<file path="config.mk">
export PLATFORM = asap7
export DESIGN_NAME = wb_arith_unit
export DESIGN_NICKNAME = d
export VERILOG_FILES = /design/src/rtl/wb_arith_unit.sv
export SDC_FILE = /design/constraint.sdc
export NUM_CORES = 1
export LEC_CHECK = 0
export ABC_CLOCK_PERIOD_IN_PS = 718
export BUFFER_PORTS_ARGS = -buffer_cell BUFx2_ASAP7_75t_R
export CAP_MARGIN = 25
export CORE_MARGIN = 3
export CORE_UTILIZATION = 40
export CORNER = BC
export DETAILED_ROUTE_END_ITERATION = 6
export PLACE_DENSITY_LB_ADDON = 0.05
export REMOVE_ABC_BUFFERS = 1
export SETUP_SLACK_MARGIN = 5.0
export SYNTH_ARGS = -nofsm -noshare
export SYNTH_HDL_FRONTEND = slang
export SYNTH_SLANG_ARGS = --single-unit
</file>
<file path="constraint.sdc">
# times in ps, capacitances in fF
create_clock -name wb_clk_i -period 718 [get_ports wb_clk_i]
set_input_delay 0 -clock wb_clk_i [delete_from_list [all_inputs] [get_ports wb_clk_i]]
set_output_delay 0 -clock wb_clk_i [all_outputs]
set_load 1 [all_outputs]
</file>
<file path="src/rtl/wb_arith_unit.sv">
// Wishbone classic slave arithmetic unit: ADD/SUB finish in one cycle, MUL/MAC run a
// DW-step shift-add and update a 2*DW result/accumulator with sticky status flags.
module wb_arith_unit #(
    parameter int unsigned DW = 8
) (
    input  logic          wb_clk_i,
    input  logic          wb_rst_i,
    input  logic [2:0]    wb_adr_i,
    input  logic [DW-1:0] wb_dat_i,
    output logic [DW-1:0] wb_dat_o,
    input  logic          wb_we_i,
    input  logic          wb_stb_i,
    input  logic          wb_cyc_i,
    output logic          wb_ack_o,
    output logic          irq_o
);
    localparam int unsigned CW = $clog2(DW);

    typedef enum logic [0:0] {StIdle, StCalc} state_e;

    state_e          state;
    logic            ack_q;
    logic [DW-1:0]   opa;
    logic [DW-1:0]   opb;
    logic [1:0]      op;
    logic [1:0]      op_run;
    logic            irq_en;
    logic            done;
    logic            carry;
    logic            overrun;
    logic [2*DW-1:0] res;
    logic [2*DW-1:0] mcand;
    logic [DW-1:0]   mplier;
    logic [2*DW-1:0] prod;
    logic [CW-1:0]   cnt;

    logic            access;
    logic            wr;
    logic            busy;
    logic            guarded;
    logic            finish;
    logic [2*DW-1:0] prod_next;
    logic [2*DW:0]   mac_sum;
    logic [DW:0]     add_sum;
    logic [DW-1:0]   sub_dif;
    logic            borrow;
    logic            unused_dat;

    assign busy       = (state == StCalc);
    assign wb_ack_o   = ack_q & wb_cyc_i & wb_stb_i;
    assign access     = wb_cyc_i & wb_stb_i & ~wb_ack_o;
    assign wr         = access & wb_we_i;
    assign guarded    = (wb_adr_i == 3'd0) || (wb_adr_i == 3'd1) ||
                        (wb_adr_i == 3'd2) || (wb_adr_i == 3'd6);
    assign irq_o      = done & irq_en;
    assign unused_dat = ^wb_dat_i;

    // ADD/SUB reuse the low half of the multiplicand and the multiplier as latched operands.
    always_comb begin
        prod_next = prod + (mplier[0] ? mcand : '0);
        mac_sum   = {1'b0, res} + {1'b0, prod_next};
        add_sum   = {1'b0, mcand[DW-1:0]} + {1'b0, mplier};
        sub_dif   = mcand[DW-1:0] - mplier;
        borrow    = (mcand[DW-1:0] < mplier);
        finish    = busy & (~op_run[1] | (cnt == CW'(DW - 1)));
    end

    always_comb begin
        wb_dat_o = '0;
        case (wb_adr_i)
            3'd0:    wb_dat_o = opa;
            3'd1:    wb_dat_o = opb;
            3'd2:    wb_dat_o[2:0] = {irq_en, op};
            3'd3:    wb_dat_o[3:0] = {overrun, carry, done, busy};
            3'd4:    wb_dat_o = res[DW-1:0];
            3'd5:    wb_dat_o = res[2*DW-1:DW];
            default: wb_dat_o = '0;
        endcase
    end

    always_ff @(posedge wb_clk_i) begin
        if (wb_rst_i) begin
            state   <= StIdle;
            ack_q   <= 1'b0;
            opa     <= '0;
            opb     <= '0;
            op      <= '0;
            op_run  <= '0;
            irq_en  <= 1'b0;
            done    <= 1'b0;
            carry   <= 1'b0;
            overrun <= 1'b0;
            res     <= '0;
            mcand   <= '0;
            mplier  <= '0;
            prod    <= '0;
            cnt     <= '0;
        end else begin
            ack_q <= access;
            // W1C first so a completion on the same edge re-sets the flag.
            if (wr && wb_adr_i == 3'd3) begin
                if (wb_dat_i[1]) done <= 1'b0;
                if (wb_dat_i[3]) overrun <= 1'b0;
            end
            case (state)
                StIdle: begin
                    if (wr) begin
                        case (wb_adr_i)
                            3'd0: opa <= wb_dat_i;
                            3'd1: opb <= wb_dat_i;
                            3'd2: begin
                                op     <= wb_dat_i[1:0];
                                irq_en <= wb_dat_i[2];
                                if (wb_dat_i[7]) begin
                                    state  <= StCalc;
                                    op_run <= wb_dat_i[1:0];
                                    mcand  <= {{DW{1'b0}}, opa};
                                    mplier <= opb;
                                    prod   <= '0;
                                    cnt    <= '0;
                                    done   <= 1'b0;
                                end
                            end
                            3'd6:    res <= '0;
                            default: ;
                        endcase
                    end
                end
                StCalc: begin
                    if (wr && guarded) overrun <= 1'b1;
                    prod   <= prod_next;
                    mcand  <= mcand << 1;
                    mplier <= mplier >> 1;
                    cnt    <= cnt + 1'b1;
                    if (finish) begin
                        state <= StIdle;
                        done  <= 1'b1;
                        unique case (op_run)
                            2'd0: begin
                                res   <= {{DW{1'b0}}, add_sum[DW-1:0]};
                                carry <= add_sum[DW];
                            end
                            2'd1: begin
                                res   <= {{DW{1'b0}}, sub_dif};
                                carry <= borrow;
                            end
                            2'd2: begin
                                res   <= prod_next;
                                carry <= 1'b0;
                            end
                            2'd3: begin
                                res   <= mac_sum[2*DW-1:0];
                                carry <= mac_sum[2*DW];
                            end
                        endcase
                    end
                end
                default: state <= StIdle;
            endcase
        end
    end
endmodule
</file>
<file path="asap7_excerpts/config.mk">
# From asap7/config.mk (excerpt)
# A value set with ?= is a default, which the design's own settings replace.
export DONT_USE_CELLS          = *x1p*_ASAP7* *xp*_ASAP7*
export DONT_USE_CELLS          += SDF* ICG*
export IO_PLACER_H             ?= M4
export IO_PLACER_V             ?= M5
export PLACE_DENSITY ?= 0.60
export MIN_ROUTING_LAYER       ?= M2
export MIN_CLK_ROUTING_LAYER   ?= M4
export MAX_ROUTING_LAYER       ?= M7
</file>
<file path="asap7_excerpts/tech.lef">
# From asap7/lef/asap7_tech_1x_201209.lef (excerpt)
LAYER M1
  TYPE ROUTING ;
  DIRECTION VERTICAL ;
  PITCH 0.036 ;
  WIDTH 0.018 ;
END M1
LAYER M2
  TYPE ROUTING ;
  DIRECTION HORIZONTAL ;
  WIDTH 0.018 ;
  PITCH 0.045 0.036 ;
END M2
LAYER M3
  TYPE ROUTING ;
  DIRECTION VERTICAL ;
  PITCH 0.036 ;
  WIDTH 0.018 ;
END M3
LAYER M4
  TYPE ROUTING ;
  DIRECTION HORIZONTAL ;
  PITCH 0.048 ;
  WIDTH 0.024 ;
END M4
LAYER M5
  TYPE ROUTING ;
  DIRECTION VERTICAL ;
  PITCH 0.048 ;
  WIDTH 0.024 ;
END M5
LAYER M6
  TYPE ROUTING ;
  DIRECTION HORIZONTAL ;
  PITCH 0.064 ;
  WIDTH 0.032 ;
END M6
LAYER M7
  TYPE ROUTING ;
  DIRECTION VERTICAL ;
  PITCH 0.064 ;
  WIDTH 0.032 ;
  TYPE ROUTING ;
  DIRECTION VERTICAL ;
END M7
# From asap7/lef/asap7sc7p5t_28_R_1x_220121a.lef (excerpt)
SITE asap7sc7p5t
  CLASS CORE ;
  SIZE 0.054 BY 0.270 ;
END asap7sc7p5t
</file>
<file path="asap7_excerpts/setRC.tcl">
# From asap7/setRC.tcl (excerpt)
# Resistance in kohm and capacitance in fF, per um of wire. Final timing uses extracted values instead.
set_layer_rc -layer M2 -resistance 4.62311E-02 -capacitance 1.84542E-01
set_layer_rc -layer M3 -resistance 3.63251E-02 -capacitance 1.53955E-01
set_layer_rc -layer M4 -resistance 2.03083E-02 -capacitance 1.89434E-01
set_layer_rc -layer M5 -resistance 1.93005E-02 -capacitance 1.71593E-01
set_layer_rc -layer M6 -resistance 1.18619E-02 -capacitance 1.76146E-01
set_layer_rc -layer M7 -resistance 1.25311E-02 -capacitance 1.47030E-01
set_wire_rc -signal -resistance 3.23151E-02 -capacitance 1.73323E-01
set_wire_rc -clock -resistance 5.13971E-02 -capacitance 1.44549E-01
</file>
<file path="asap7_excerpts/cells.lib">
/* Excerpt of the cell library that the flow read, with its values unchanged. It holds, for a
   selection of cell families, the type with the most total area after synthesis of the first run.
   It also covers part of the worst setup path after layout of the first run. Some of that path's
   arcs have their delay table, in full. Of an arc's conditions, only those that set its delay on
   the path are kept. All files have the units and conditions of the first. Everything else is left
   out. */
/* asap7/lib/NLDM/asap7sc7p5t_AO_RVT_FF_nldm_211120.lib.gz */
library (asap7sc7p5t_AO_RVT_FF_nldm_211120) {
  delay_model : table_lookup;
  capacitive_load_unit (1,ff);
  leakage_power_unit : "1pW";
  time_unit : "1ps";
  voltage_unit : "1V";
  nom_temperature : 0;
  nom_voltage : 0.77;
  operating_conditions (PVT_0P77V_0C) {
    process : 1;
    temperature : 0;
    voltage : 0.77;
  }
  lu_table_template (delay_template_7x7_x1) {
    variable_1 : input_net_transition;
    variable_2 : total_output_net_capacitance;
  }
  cell (AO221x1_ASAP7_75t_R) {
    area : 0.1458;
    pin (Y) {
      direction : output;
      function : "(A1 * A2) + (B1 * B2) + (C)";
      timing () {
        related_pin : "A1";
        timing_sense : positive_unate;
        timing_type : combinational;
        when : "(A2 * !B1 * !B2 * !C)";
        cell_rise (delay_template_7x7_x1) {
          index_1 ("5, 10, 20, 40, 80, 160, 320");
          index_2 ("0.72, 1.44, 2.88, 5.76, 11.52, 23.04, 46.08");
          values ( \
            "19.8954, 22.4486, 26.8362, 34.8002, 50.096, 80.3609, 140.728", \
            "21.2331, 23.7897, 28.1903, 36.1575, 51.4489, 81.7186, 142.086", \
            "24.2668, 26.8135, 31.1992, 39.1627, 54.4565, 84.7277, 145.097", \
            "29.4002, 31.9914, 36.3843, 44.3529, 59.6784, 89.959, 150.341", \
            "36.5042, 39.1079, 43.5215, 51.5356, 66.9497, 97.2468, 157.639", \
            "46.2505, 49.058, 53.6182, 61.645, 76.9626, 107.578, 168.146", \
            "59.3909, 62.5544, 67.3898, 75.5694, 90.8972, 121.16, 181.65" \
          );
        }
      }
    }
    pin (A1) {
      direction : input;
      capacitance : 0.524398;
    }
    pin (A2) {
      direction : input;
      capacitance : 0.490212;
    }
    pin (B1) {
      direction : input;
      capacitance : 0.570435;
    }
    pin (B2) {
      direction : input;
      capacitance : 0.537586;
    }
    pin (C) {
      direction : input;
      capacitance : 0.534412;
    }
  }
}
/* asap7/lib/NLDM/asap7sc7p5t_INVBUF_RVT_FF_nldm_220122.lib.gz */
library (asap7sc7p5t_INVBUF_RVT_FF_nldm_211120) {
  lu_table_template (delay_template_7x7_x1) {
    variable_1 : input_net_transition;
    variable_2 : total_output_net_capacitance;
  }
  cell (INVx1_ASAP7_75t_R) {
    area : 0.04374;
    pin (Y) {
      direction : output;
      function : "!A";
      timing () {
        related_pin : "A";
        timing_sense : negative_unate;
        timing_type : combinational;
        cell_fall (delay_template_7x7_x1) {
          index_1 ("5, 10, 20, 40, 80, 160, 320");
          index_2 ("0.72, 1.44, 2.88, 5.76, 11.52, 23.04, 46.08");
          values ( \
            "4.69356, 6.37879, 9.72935, 16.3992, 29.7051, 56.2699, 109.458", \
            "5.91043, 7.93671, 11.3697, 17.9746, 31.2557, 57.8164, 110.967", \
            "7.4414, 10.1602, 14.3589, 21.2492, 34.4354, 61.0358, 114.182", \
            "9.35102, 13.0167, 18.6943, 27.2499, 40.9069, 67.4718, 120.526", \
            "11.6061, 16.525, 24.021, 35.6269, 53.035, 80.1167, 133.667", \
            "14.0438, 20.6049, 30.6629, 45.8437, 69.4384, 104.651, 159.314", \
            "15.9662, 24.7547, 38.2493, 58.9832, 90.5531, 137.12, 207.424" \
          );
        }
      }
    }
    pin (A) {
      direction : input;
      capacitance : 0.683716;
    }
  }
}
/* asap7/lib/NLDM/asap7sc7p5t_OA_RVT_FF_nldm_211120.lib.gz */
library (asap7sc7p5t_OA_RVT_FF_nldm_211120) {
  cell (OAI22x1_ASAP7_75t_R) {
    area : 0.1458;
    leakage_power () {
      value : 120.078;
    }
    pin (Y) {
      direction : output;
      function : "(!A1 * !A2) + (!B1 * !B2)";
    }
    pin (A1) {
      direction : input;
      capacitance : 1.19764;
    }
    pin (A2) {
      direction : input;
      capacitance : 1.33519;
    }
    pin (B1) {
      direction : input;
      capacitance : 1.10439;
    }
    pin (B2) {
      direction : input;
      capacitance : 1.24926;
    }
  }
}
/* asap7/lib/NLDM/asap7sc7p5t_SIMPLE_RVT_FF_nldm_211120.lib.gz */
library (asap7sc7p5t_SIMPLE_RVT_FF_nldm_250407) {
  cell (AND2x2_ASAP7_75t_R) {
    area : 0.08748;
    cell_leakage_power : 91.3895;
    leakage_power () {
      value : 91.3895;
    }
    pin (Y) {
      direction : output;
      function : "(A * B)";
    }
    pin (A) {
      direction : input;
      capacitance : 0.565527;
    }
    pin (B) {
      direction : input;
      capacitance : 0.577011;
    }
  }
  cell (NOR2x1_ASAP7_75t_R) {
    area : 0.08748;
    cell_leakage_power : 45.8729;
    leakage_power () {
      value : 45.8729;
    }
    pin (Y) {
      direction : output;
      function : "(!A * !B)";
    }
    pin (A) {
      direction : input;
      capacitance : 1.08944;
    }
    pin (B) {
      direction : input;
      capacitance : 1.10419;
    }
  }
  cell (XNOR2x2_ASAP7_75t_R) {
    area : 0.16038;
    cell_leakage_power : 154.365;
    leakage_power () {
      value : 154.365;
    }
    pin (Y) {
      direction : output;
      function : "(A * B) + (!A * !B)";
    }
    pin (A) {
      direction : input;
      capacitance : 1.08224;
    }
    pin (B) {
      direction : input;
      capacitance : 1.01434;
    }
  }
}
/* asap7/lib/NLDM/asap7sc7p5t_SEQ_RVT_FF_nldm_220123.lib */
library (asap7sc7p5t_SEQ_RVT_FF_nldm_220123) {
  lu_table_template (delay_template_7x7) {
    variable_1 : input_net_transition;
    variable_2 : total_output_net_capacitance;
  }
  cell (DFFHQNx1_ASAP7_75t_R) {
    area : 0.2916;
    leakage_power () {
      value : 150.698;
    }
    pin (QN) {
      direction : output;
      function : "IQN";
      timing () {
        related_pin : "CLK";
        timing_sense : non_unate;
        timing_type : rising_edge;
        cell_fall (delay_template_7x7) {
          index_1 ("5, 10, 20, 40, 80, 160, 320");
          index_2 ("0.72, 1.44, 2.88, 5.76, 11.52, 23.04, 46.08");
          values ( \
            "32.221, 35.789, 41.5655, 50.4255, 65.2031, 92.4605, 145.878", \
            "33.746, 37.3171, 43.095, 51.954, 66.7169, 93.9906, 147.409", \
            "36.461, 40.0331, 45.8049, 54.6668, 69.46, 96.7046, 150.123", \
            "40.3932, 43.9543, 49.7248, 58.5865, 73.3693, 100.627, 154.045", \
            "45.564, 49.1282, 54.8955, 63.7651, 78.5317, 105.809, 159.231", \
            "52.3004, 55.8437, 61.6145, 70.4879, 85.2735, 112.537, 165.966", \
            "60.604, 64.1543, 69.9242, 78.7897, 93.5819, 120.861, 174.31" \
          );
        }
      }
    }
    pin (CLK) {
      direction : input;
      capacitance : 0.52201;
    }
    pin (D) {
      direction : input;
      capacitance : 0.62135;
    }
    ff (IQN,IQNN) {
      clocked_on : "CLK";
      next_state : "!D";
    }
  }
}
</file>
---- Yosys cells after proc, flatten, opt, wreduce, memory -nomap -nowiden ----
Index checks and enable logic that the tools add are counted.
word-level totals
  register bits ........................... 85
  input bits .............................. 16
  output and inout bits ................... 10
  word-level logic and storage cells ...... 103
cells by class
  add/subtract/negate cells ............... 5
  order comparisons ....................... 1
  equal/unequal tests ..................... 15
  mux-type cells .......................... 42
  bitwise gates (word level) .............. 11
  reductions and logical operators ........ 14
operators with widths
  kind                                                 number
  two-way mux 16 bit                                   10
  case mux 16 bit (2 select lines)                     3
  case mux 16 bit (4 select lines)                     1
  two-way mux 8 bit                                    3
  case mux 3 bit (6 select lines)                      1
  adder 16 x 16 -> 17 bit                              1
  adder 16 bit                                         1
  case mux 4 bit (4 select lines)                      1
  case mux 8 bit (2 select lines)                      1
  AND reduction 3 bit                                  5
  two-way mux 1 bit                                    14
  equality test 3 bit, second input constant           4
  adder 8 x 8 -> 9 bit                                 1
  two-way mux 3 bit                                    3
  less-than comparator 8 bit                           1
  != test 2 bit, second input constant                 4
  subtractor 8 bit                                     1
  AND 1 bit                                            7
  equality test 3 x 2 -> 1 bit, second input constant  2
  case mux 3 bit (2 select lines)                      1
  case mux 1 bit (5 select lines)                      1
  equality test 2 bit, second input constant           2
  case mux 1 bit (2 select lines)                      2
  case mux 1 bit (4 select lines)                      1
  12 further kinds                                     17

---- Logic depth before layout (Yosys ltp) ----
Gate-level depths: netlist of the first run.
  word-level depth ........................ 11
  depth in mapped cells ................... 22
  mapped depth without buffers ............ 17

---- Worst setup path after synthesis of the first run ----
OpenSTA, ideal clock, no wires.
  path type ............................... flip-flop to flip-flop
  start point ............................. reg mplier[0]
  end point ............................... reg res[14]
  library setup time ...................... 15.1 ps
  arrival ................................. 545.7 ps
  data required time ...................... 702.9 ps
  path slack .............................. 157.1 ps
  cell stages (with the launch flop) ...... 21
  buffers on the path ..................... 5
  clock period less this slack ............ 560.9 ps
  path through ............................ DFFHQNx1 -> BUFx6f -> BUFx12f -> BUFx12f -> BUFx2 -> BUFx2 -> OR3x1 -> FAx1 -> MAJx2 -> FAx1 -> INVx1 -> FAx1 -> AND4x1 -> AO211x2 -> AO221x1 -> AND5x1 -> OA222x2 -> OA31x2 -> OA31x2 -> AND2x2 -> OA31x2
between the ends
  longest elaborated chain between the ends .. 6
ends and longest elaborated chain
  item                                  RTL line  RTL
  start: declaration                    33        logic [DW-1:0] mplier;
  start signal: assignment              118       mplier <= opb;
  start signal: assignment              133       mplier <= mplier >> 1;
  two-way mux 16 bit (*)                60        prod_next = prod + (mplier[0] ? mcand : '0);
  adder 16 bit (*)                      60
  adder 16 x 16 -> 17 bit               61        mac_sum = {1'b0, res} + {1'b0, prod_next};
  case mux 16 bit (4 select lines) (*)  138       unique case (op_run)
  two-way mux 16 bit (*)                135       if (finish) begin
  case mux 16 bit (2 select lines) (*)  105       case (state)
  end signal: assignment                140       res <= {{DW{1'b0}}, add_sum[DW-1:0]};
  end signal: assignment                144       res <= {{DW{1'b0}}, sub_dif};
  end signal: assignment                148       res <= prod_next;
  end: declaration                      31        logic [2*DW-1:0] res;
Mark *: on every way between the ends. The rest lies on a longest branch, timed or not. The select of a mux whose other input is x is not followed.
A chain may end at the register's enable or synchronous reset.

---- Worst setup path in the final report of the first run ----
  start point ............................. reg mcand[0]
  end point ............................... reg res[14]
between the ends
  longest elaborated chain between the ends .. 6
ends and longest elaborated chain
  item                                  RTL line  RTL
  start: declaration                    32        logic [2*DW-1:0] mcand;
  start signal: assignment              117       mcand <= {{DW{1'b0}}, opa};
  start signal: assignment              132       mcand <= mcand << 1;
  two-way mux 16 bit (*)                60
  adder 16 bit (*)                      60
  adder 16 x 16 -> 17 bit               61
  case mux 16 bit (4 select lines) (*)  138
  two-way mux 16 bit (*)                135
  case mux 16 bit (2 select lines) (*)  105
Marks and branches as above.

---- The excerpt's cells in the synthesized netlist of the first run ----
cells by type
  cell                           number  area of all instances (sq um)
  DFFHQNx1                       85      24.786
  XNOR2x2                        47      7.538
  OAI22x1                        38      5.540
  AND2x2                         60      5.249
  NOR2x1                         56      4.899
  INVx1                          63      2.756
  AO221x1                        5       0.729
  types not in the excerpt (37)  517     56.425
  all cells                      871     107.921

---- Cell delays on the worst setup path of the routed design of the first run ----
With extracted wires. A load is pins plus wire; the timer also models wire resistance, so a delay can differ from the table's value at that load.
launch
  path type ............................... flip-flop to flip-flop
  launch clock arrival .................... 49.9 ps
arcs
  cell      pins     transitions  input wire delay (ps)  input slew (ps)  fanout  load capacitance (fF)  cell delay (ps)
  DFFHQNx1  CLK->QN  rise->fall   0.0                    22.3             8       7.09                   58.3
  OR3x1     C->Y     fall->fall   0.5                    46.1             1       1.82                   29.2
  FAx1      CI->SN   fall->fall   0.2                    15.1             4       4.31                   73.3
  MAJx2     B->Y     fall->fall   0.5                    88.0             1       1.72                   39.3
  FAx1      CI->CON  fall->rise   0.1                    11.2             4       2.65                   25.5
  INVx1     A->Y     rise->fall   0.2                    45.0             2       2.41                   17.4
  FAx1      CI->CON  fall->rise   0.1                    22.3             4       3.56                   33.7
  AND4x1    A->Y     rise->rise   0.5                    56.0             1       0.93                   29.6
  AO211x2   B->Y     rise->rise   0.1                    12.2             3       1.99                   20.4
  AO221x1   A1->Y    rise->rise   0.1                    11.2             1       0.68                   21.4
  AND5x1    E->Y     rise->rise   0.1                    9.4              2       1.37                   31.7
  OA222x2   A2->Y    rise->rise   0.1                    15.8             2       1.78                   28.3
  OA31x2    A1->Y    rise->rise   0.1                    12.7             4       5.22                   29.2
  OA31x2    A1->Y    rise->rise   1.1                    22.1             2       1.75                   26.5
  AND2x2    A->Y     rise->rise   0.1                    10.7             1       1.00                   15.0
  OA31x2    A2->Y    rise->rise   0.0                    7.1              1       0.68                   18.6
end of the path
  arrival ................................. 551.1 ps
  data required time ...................... 761.8 ps
  path slack .............................. 210.8 ps

==> results by group, run 1 <==
Outcome
  • Status: complete, no violations

Yosys
  • Synthesized area per cell: 0.124 um^2
  • Area contributors post-synth: DFFHQNx1 (23%), XNOR2x2 (7.0%), OAI22x1 (5.1%)
  • Ys flop type: DFFHQNx1
  • Mapped Cells: 871
  • Asr flop ratio synth: 0
  • Ys Warns: 1
  • Synth top area share: 0.230
  • Seq cells post-synth: 85
  • Sequential-to-total area share from yosys stat: 0.230
  • Unique cell type count in the Yosys netlist: 44
  • Area leader, netlist: DFFHQNx1
  • Post-Synthesis Cell Area: 108 um^2

Floorplanning
  • Ports: 26
  • Core area: 261 um^2
  • Die Wd: 22.4 um
  • Row count: 59
  • Die Height: 22.4 um
  • Starting Density: 0.414
  • Die area: 503 um^2

Worst setup path
  • CP required: 762 ps
  • R2R Path End: res[14]
  • Crit-path slowest cell: FAx1
  • Reg-to-Reg Start: mcand[0]
  • Cells along the critical path: OR3x1 > FAx1 > MAJx2 > FAx1 > INVx1 > FAx1 > AND4x1 > AO211x2 > AO221x1 > AND5x1 > OA222x2 > OA31x2 > OA31x2 > AND2x2 > OA31x2
  • Delay of the slowest critical-path stage: 73 ps
  • Worst R2R Setup Slack: 211 ps
  • Worst-path fanout max: 8
  • WP depth: 15
  • R2R cell count: 15
  • CP Class: flip-flop to flip-flop
  • WP buf/inv: 1
  • CP endpoint kind: flip-flop
  • Critical Path Start Type: flip-flop
  • Arrival time worst endpoint: 551 ps
  • Top delay family on crit path: adder cells

Drt
  • Vias per cell: 7.93
  • 1st-iter DRT viols: 257
  • Routed WL: 2560 um
  • Residual DRC: 0
  • M3 routed WL: 1370 um
  • Post-DRT Antenna Nets: 0
  • Vias: 7889
  • Routed len/inst: 2.57 um
  • Routed M2 length: 985 um
  • TritonRoute pass-1 iters: 4
  • M4 wire length: 152 um

Pwr
  • Max rail drop VDD: 0.00125 V
  • Total power draw: 0.329 mW
  • Pleak: 75.4 nW
  • Pwr dens: 2940 nW/um^2

STA
  • Final Hold Fails: 0
  • Final Slew Violations: 0
  • Setup Skew: 5.78 ps
  • Final worst path period need: 507 ps
  • Setup TNS: 0 ps
  • Setup-failing EPs final: 0
  • Period utilization: 0.706
  • RSZ-0062 raised after global routing: no
  • WHS: 3.57 ps
  • F_max: 1970 MHz
  • Worst-Margin Slew: 177 ps
  • Slew HR: 0.448

Worst hold path
  • Hold Startpoint: wb_dat_i[2]
  • Hold depth: 5
  • Min-Delay Endpoint: opb[2]
  • Min-delay worst type: primary input to flip-flop

Placement
  • Final HPWL DP: 1870 um
  • DP Cell Count: 938
  • Port bufs: 25
  • Final GP Congestion: 0.555

Cells and area
  • Area grow syn2layout: 3.65%
  • Final Util: 0.429
  • Nets: 901
  • Antenna cells: 0
  • Non-filler cells, final: 995
  • Share of layout cells above drive strength 1: 0.425

GRT
  • GRT Resource Usage Total: 0.0598
  • First-pass GRT wire length: 3900 um
  • Vias in the first global route: 7155
  • Gr ovfl total: 0
  • Largest net degree at the start of global routing: 50

CTS
  • Root Buffer: BUFx4
  • Sink Count: 85
  • H-tree Lvls: 3
  • Number of CTS-inserted buffers: 9
  • # Post-CTS Setup Buffers: 0
  • Clock tree buffer depth: 2
  • TritonCTS clock tree: built
  • Latest clock arrival within the worst-skew pair: 52 ps
  • Clock slew at reported path FFs: 27 ps

Job
  • Max cap viols: 0
[flip-flops by register name, indices dropped and copies added (netlist names)]
name,cells
mcand,16
prod,16
res,16
mplier,8
opa,8
opb,8
cnt,3
op,2
op_run,2
ack_q,1
busy,1
carry,1
done,1
irq_en,1
overrun,1
[final cells by class]
| cell class | instances | area, um^2 |
|---|---|---|
| Fill cell | 1323 | 149 |
| Multi-Input combinational cell | 643 | 73.6 |
| Sequential cell | 85 | 24.8 |
| Timing Repair Buffer | 70 | 5.16 |
| Tap cell | 118 | 3.44 |
| Inverter | 63 | 2.76 |
| Clock buffer | 11 | 1.27 |
| Clock inverter | 5 | 0.802 |
[per-layer routing]
metal,global-route usage,up-vias
M6,0,0
M2,0.128,4517
M7,0,-
M5,0.0125,2
M1,-,3030
M4,0.0137,33
M3,0.132,307
[layout by cell type, fill, tap and decap left out, types with 15 or more instances in the layout]
master / instances
DFFHQNx1: 85
BUFx2: 66
INVx1: 63
AND2x2: 60
NOR2x1: 56
NAND2x1: 54
AO21x1: 48
XNOR2x2: 47
OR3x1: 43
OA211x2: 40
OA21x2: 38
OAI22x1: 38
OR2x2: 33
OA222x2: 20
MAJx2: 18
AND3x1: 16
AOI21x1: 16
OR4x1: 15
[cells by family (layout without fill, tap and decap cells)]
group                      after synthesis  in the layout  synth area share
DFF                                     85             85             0.230
buffers and inverters                  143            149            0.0879
adders and majority gates               31             31            0.0465
xor gates and xnor gates                60             60            0.0897
and+or+nand+nor                        300            300             0.254
AOI/OAI and AO/OA                      252            252             0.292
[how the worst max path moves through the flow]
stage | endpoint | slack, ps | from
CTS | res[14] | 212 | mcand[0]
finish | res[14] | 211 | mcand[0]
detailed placement | res[14] | 209 | mcand[0]
global route | res[14] | 195 | mcand[0]
floorplan | res[14] | 120 | mplier[0]
global placement | res[14] | 215 | mcand[0]
[repair_timing]
action | 4_1_cts | 5_1_grt
hold endpoints to repair | 30 | 0
gates resized for setup | 0 | 0
hold buffers | 41 | 0
[power by group]
| part | switching (mW) | leakage, nW | internal, mW |
|---|---|---|---|
| logic | 0.0132 | 59.9 | 0.00919 |
| registers | 0.00100 | 14.0 | 0.178 |
| clock network | 0.0776 | 1.50 | 0.0499 |
| total | 0.0918 | 75.4 | 0.237 |
[per-stage QoR]
stage / area (um^2) / worst slack (ps)
final: 112 / 211
after global routing: 112 / 195
after CTS: 112 / 212
after global placement: 107 / 215
after floorplan: 101 / 120
after detailed placement: 107 / 209
[worst reg2reg max path, stage delays in order (launching register included)]
cell and delay, ps:
DFFHQNx1 58, OR3x1 30, FAx1 73, MAJx2 40, FAx1 26, INVx1 18
FAx1 34, AND4x1 30, AO211x2 20, AO221x1 22, AND5x1 32, OA222x2 28
OA31x2 29, OA31x2 28, AND2x2 15, OA31x2 19
[cells in the mapped netlist, types with 20 or more instances]
library cell / count
DFFHQNx1: 85
BUFx2: 64
INVx1: 63
AND2x2: 60
NOR2x1: 56
NAND2x1: 54
AO21x1: 48
XNOR2x2: 47
OR3x1: 43
OA211x2: 40
OA21x2: 38
OAI22x1: 38
OR2x2: 33
OA222x2: 20
(Power assumes the default switching activity.)
==> inputs of run 2 (changes only) <==
--- a/config.mk
+++ b/config.mk
@@ -5,7 +5,7 @@
 export SDC_FILE = /design/constraint.sdc
 export NUM_CORES = 1
 export LEC_CHECK = 0
-export ABC_CLOCK_PERIOD_IN_PS = 718
+export ABC_CLOCK_PERIOD_IN_PS = 470
 export BUFFER_PORTS_ARGS = -buffer_cell BUFx2_ASAP7_75t_R
 export CAP_MARGIN = 25
 export CORE_MARGIN = 3
==> constraint.sdc (replaced) <==
# times in ps, capacitances in fF
create_clock -name wb_clk_i -period 470 [get_ports wb_clk_i]
set_input_delay 0 -clock wb_clk_i [delete_from_list [all_inputs] [get_ports wb_clk_i]]
set_output_delay 0 -clock wb_clk_i [all_outputs]
set_load 1 [all_outputs]
==> run 2 against run 1 <==
Effect of this change:
- clock skew shrank 0.75 ps
- worst setup slack lost 190 ps
- core utilization is 0.56 points higher
- wire length is 1.8% higher
- global-route usage increased by 0.092 points
- non-clock buffer count is 16 higher
- sequential share of layout area fell by 0.29 points
- final cell count increased by 1.6%
- clock-buffer cell count stayed put
- design area grew 1.3%
==> results by group, run 2 (synthesized netlist as in run 1, its figures left out) <==
Outcome
  • Status: complete, no violations

Floorplanning
  • Ports: 26 (unchanged)
  • Starting Density: 0.414 (unchanged)
  • Die Height: 22.4 um (unchanged)
  • Die Wd: 22.4 um (unchanged)
  • Die area: 503 um^2 (unchanged)
  • Core area: 261 um^2 (unchanged)
  • Row count: 59 (unchanged)

Placement
  • Pre-CTS WS: 14.0 ps (-195 ps)
  • Final GP Congestion: 0.563 (+1.4%)
  • Final HPWL DP: 1970 um (+5.2%)
  • Port bufs: 25 (unchanged)
  • DP Cell Count: 952 (+1.5%)

Drt
  • Routed M2 length: 1000 um (+1.5%)
  • M4 wire length: 138 um (-9.2%)
  • M3 routed WL: 1400 um (+2.1%)
  • Residual DRC: 0 (unchanged)
  • Vias: 7887 (-0.025%)
  • 1st-iter DRT viols: 241 (-6.2%)
  • Post-DRT Antenna Nets: 0 (unchanged)
  • TritonRoute pass-1 iters: 4 (unchanged)
  • Routed len/inst: 2.57 um (+0.19%)
  • Routed WL: 2600 um (+1.8%)
  • Vias per cell: 7.80 (-1.6%)

Pwr
  • Pleak: 77.8 nW (+3.2%)
  • Max rail drop VDD: 0.00145 V (+16%)
  • Pwr dens: 4440 nW/um^2 (+51%)
  • Gate power share: 0.069 (about the same)
  • Reg power frac: 0.544 (about the same)
  • Cell Int Power: 0.362 mW (+53%)
  • Switching part of the total power: 0.279 (-0.000350)
  • Net Switching: 0.140 mW (+53%)
  • Clock Power Share: 0.387 (about the same)

Cells and area
  • Area grow syn2layout: 5.00%
  • # fillers: 1365 (+3.2%)
  • Most frequent cells in the layout: DFFHQNx1 (85), BUFx2 (66), INVx1 (63), AND2x2 (60), NOR2x1 (56)
  • Commonest non-fill, non-tap cell in the layout: DFFHQNx1
  • Final Util: 0.435 (+0.00559)
  • Nets: 917 (+1.8%)
  • Antenna cells: 0 (unchanged)
  • Non-filler cells, final: 1011 (+1.6%)
  • Share of layout cells above drive strength 1: 0.436 (+0.0103)
  • Largest regs: mcand (16), prod (16), res (16)

Worst setup path
  • CP endpoint kind: flip-flop
  • Crit path from: mplier[0]
  • Worst Setup EP: res[14]
  • R2R cell count: 17 (+2)
  • Critical Path Start Type: flip-flop
  • CP required: 514 ps (-247 ps)
  • Reg-to-Reg Start: mplier[0]
  • CP Class: flip-flop to flip-flop
  • R2R Path End: res[14]
  • Arrival time worst endpoint: 494 ps (-57 ps)
  • Worst-path fanout max: 10 (+2)
  • Worst R2R Setup Slack: 20 ps (-190 ps)

STA
  • Setup-failing EPs final: 0 (unchanged)
  • Setup TNS: 0 ps (unchanged)
  • RSZ-0062 raised after global routing: no
  • Setup Skew: 5.03 ps (-0.751 ps)
  • Final Slew Violations: 0 (unchanged)
  • F_max: 2220 MHz (+13%)
  • Slew HR: 0.552 (+0.104)
  • Period utilization: 0.956 (+0.250)
  • Worst setup margin: 20.5 ps (-190 ps)
  • Worst-Margin Slew: 143 ps (-33.1 ps)
  • WHS: 3.35 ps (-0.218 ps)
  • Final worst path period need: 450 ps (-57.7 ps)
  • Final Hold Fails: 0 (unchanged)

GRT
  • GRT Resource Usage Total: 0.0607 (+0.000921)
  • Largest net degree at the start of global routing: 45 (-10%)
  • Vias in the first global route: 7387 (+3.2%)
  • Gr ovfl total: 0 (unchanged)
  • First-pass GRT wire length: 3960 um (+1.5%)

CTS
  • H-tree Lvls: 3 (unchanged)
  • Clock slew at reported path FFs: 26 ps (about the same)
  • CTS resizes: 0 (unchanged)
  • Number of CTS-inserted buffers: 9 (unchanged)
  • TritonCTS clock tree: built
  • Sink Count: 85 (unchanged)
  • Latest clock arrival within the worst-skew pair: 53 ps (about the same)
  • Root Buffer: BUFx4
  • Clock tree buffer depth: 2 (unchanged)

Worst hold path
  • Min-delay worst type: primary input to flip-flop

Job
  • Max cap viols: 0 (unchanged)
==> run 2: how the worst min path moves through the flow <==
stage	from	endpoint	cells past startpoint
6_report	wb_dat_i[2]	opb[2]	5
5_1_grt	wb_dat_i[2]	opb[2]	5
4_1_cts	wb_dat_i[6]	opb[6]	5
3_5_place_dp	wb_cyc_i	ack_q	2
3_3_place_gp	wb_cyc_i	ack_q	2
2_1_floorplan	wb_rst_i	cnt[1]	1
==> run 2: per-layer routing <==
metal | vias to the layer above | track usage | part of all wire
M2 | 4500 | 0.128 | 0.38
M6 | 0 | 0 | 0
M4 | 42 | 0.0130 | 0.053
M3 | 283 | 0.136 | 0.54
M1 | 3062 | - | -
M7 | - | 0 | 0
M5 | 0 | 0.0133 | 0.025
==> run 2: area by class of cell <==
cell class | instances | area [um^2] | area share
clock buffers | 11 | 1.27 | 0.0112
flip-flops and latches | 85 | 24.8 | 0.219
clock inverters | 5 | 0.802 | 0.00708
multi-input cells | 643 | 73.6 | 0.650
inverters | 63 | 2.76 | 0.0243
repair buffers | 86 | 6.62 | 0.0584
well taps | 118 | 3.44 | 0.0304
==> run 2: repair_timing <==
action	4_1_cts	5_1_grt
endpoints found under the hold margin	32	0
setup endpoints to repair	0	2
hold buffers	41	0
setup buffers	0	2
==> run 2: per-stage QoR <==
stage	instance area [um^2]	power, mW
floorplan	101	0.300
global placement	108	0.314
detailed placement	108	0.314
CTS	113	0.506
global route	113	0.517
finish	113	0.503
==> run 2: power groups by stage <==
stage / clock [mW] / combinational [mW] / sequential, mW
2_1_floorplan: 0 / 0.0155 / 0.285
6_report: 0.194 / 0.0348 / 0.273
3_3_place_gp: 0 / 0.0288 / 0.285
4_1_cts: 0.198 / 0.0349 / 0.273
5_1_grt: 0.207 / 0.0364 / 0.274
3_5_place_dp: 0 / 0.0289 / 0.285
==> run 2: critical path: stages (launching register included) <==
cell and delay, ps:
DFFHQNx1 44, BUFx3 22, NOR2x1 15, XOR2x2 31, NOR2x1 13, MAJx2 25
FAx1 25, INVx1 19, FAx1 27, AND4x1 28, AO211x2 21, AO221x1 22
AND5x1 32, OA222x2 28, OA31x2 29, OA31x2 26, AND2x2 15, OA31x2 19
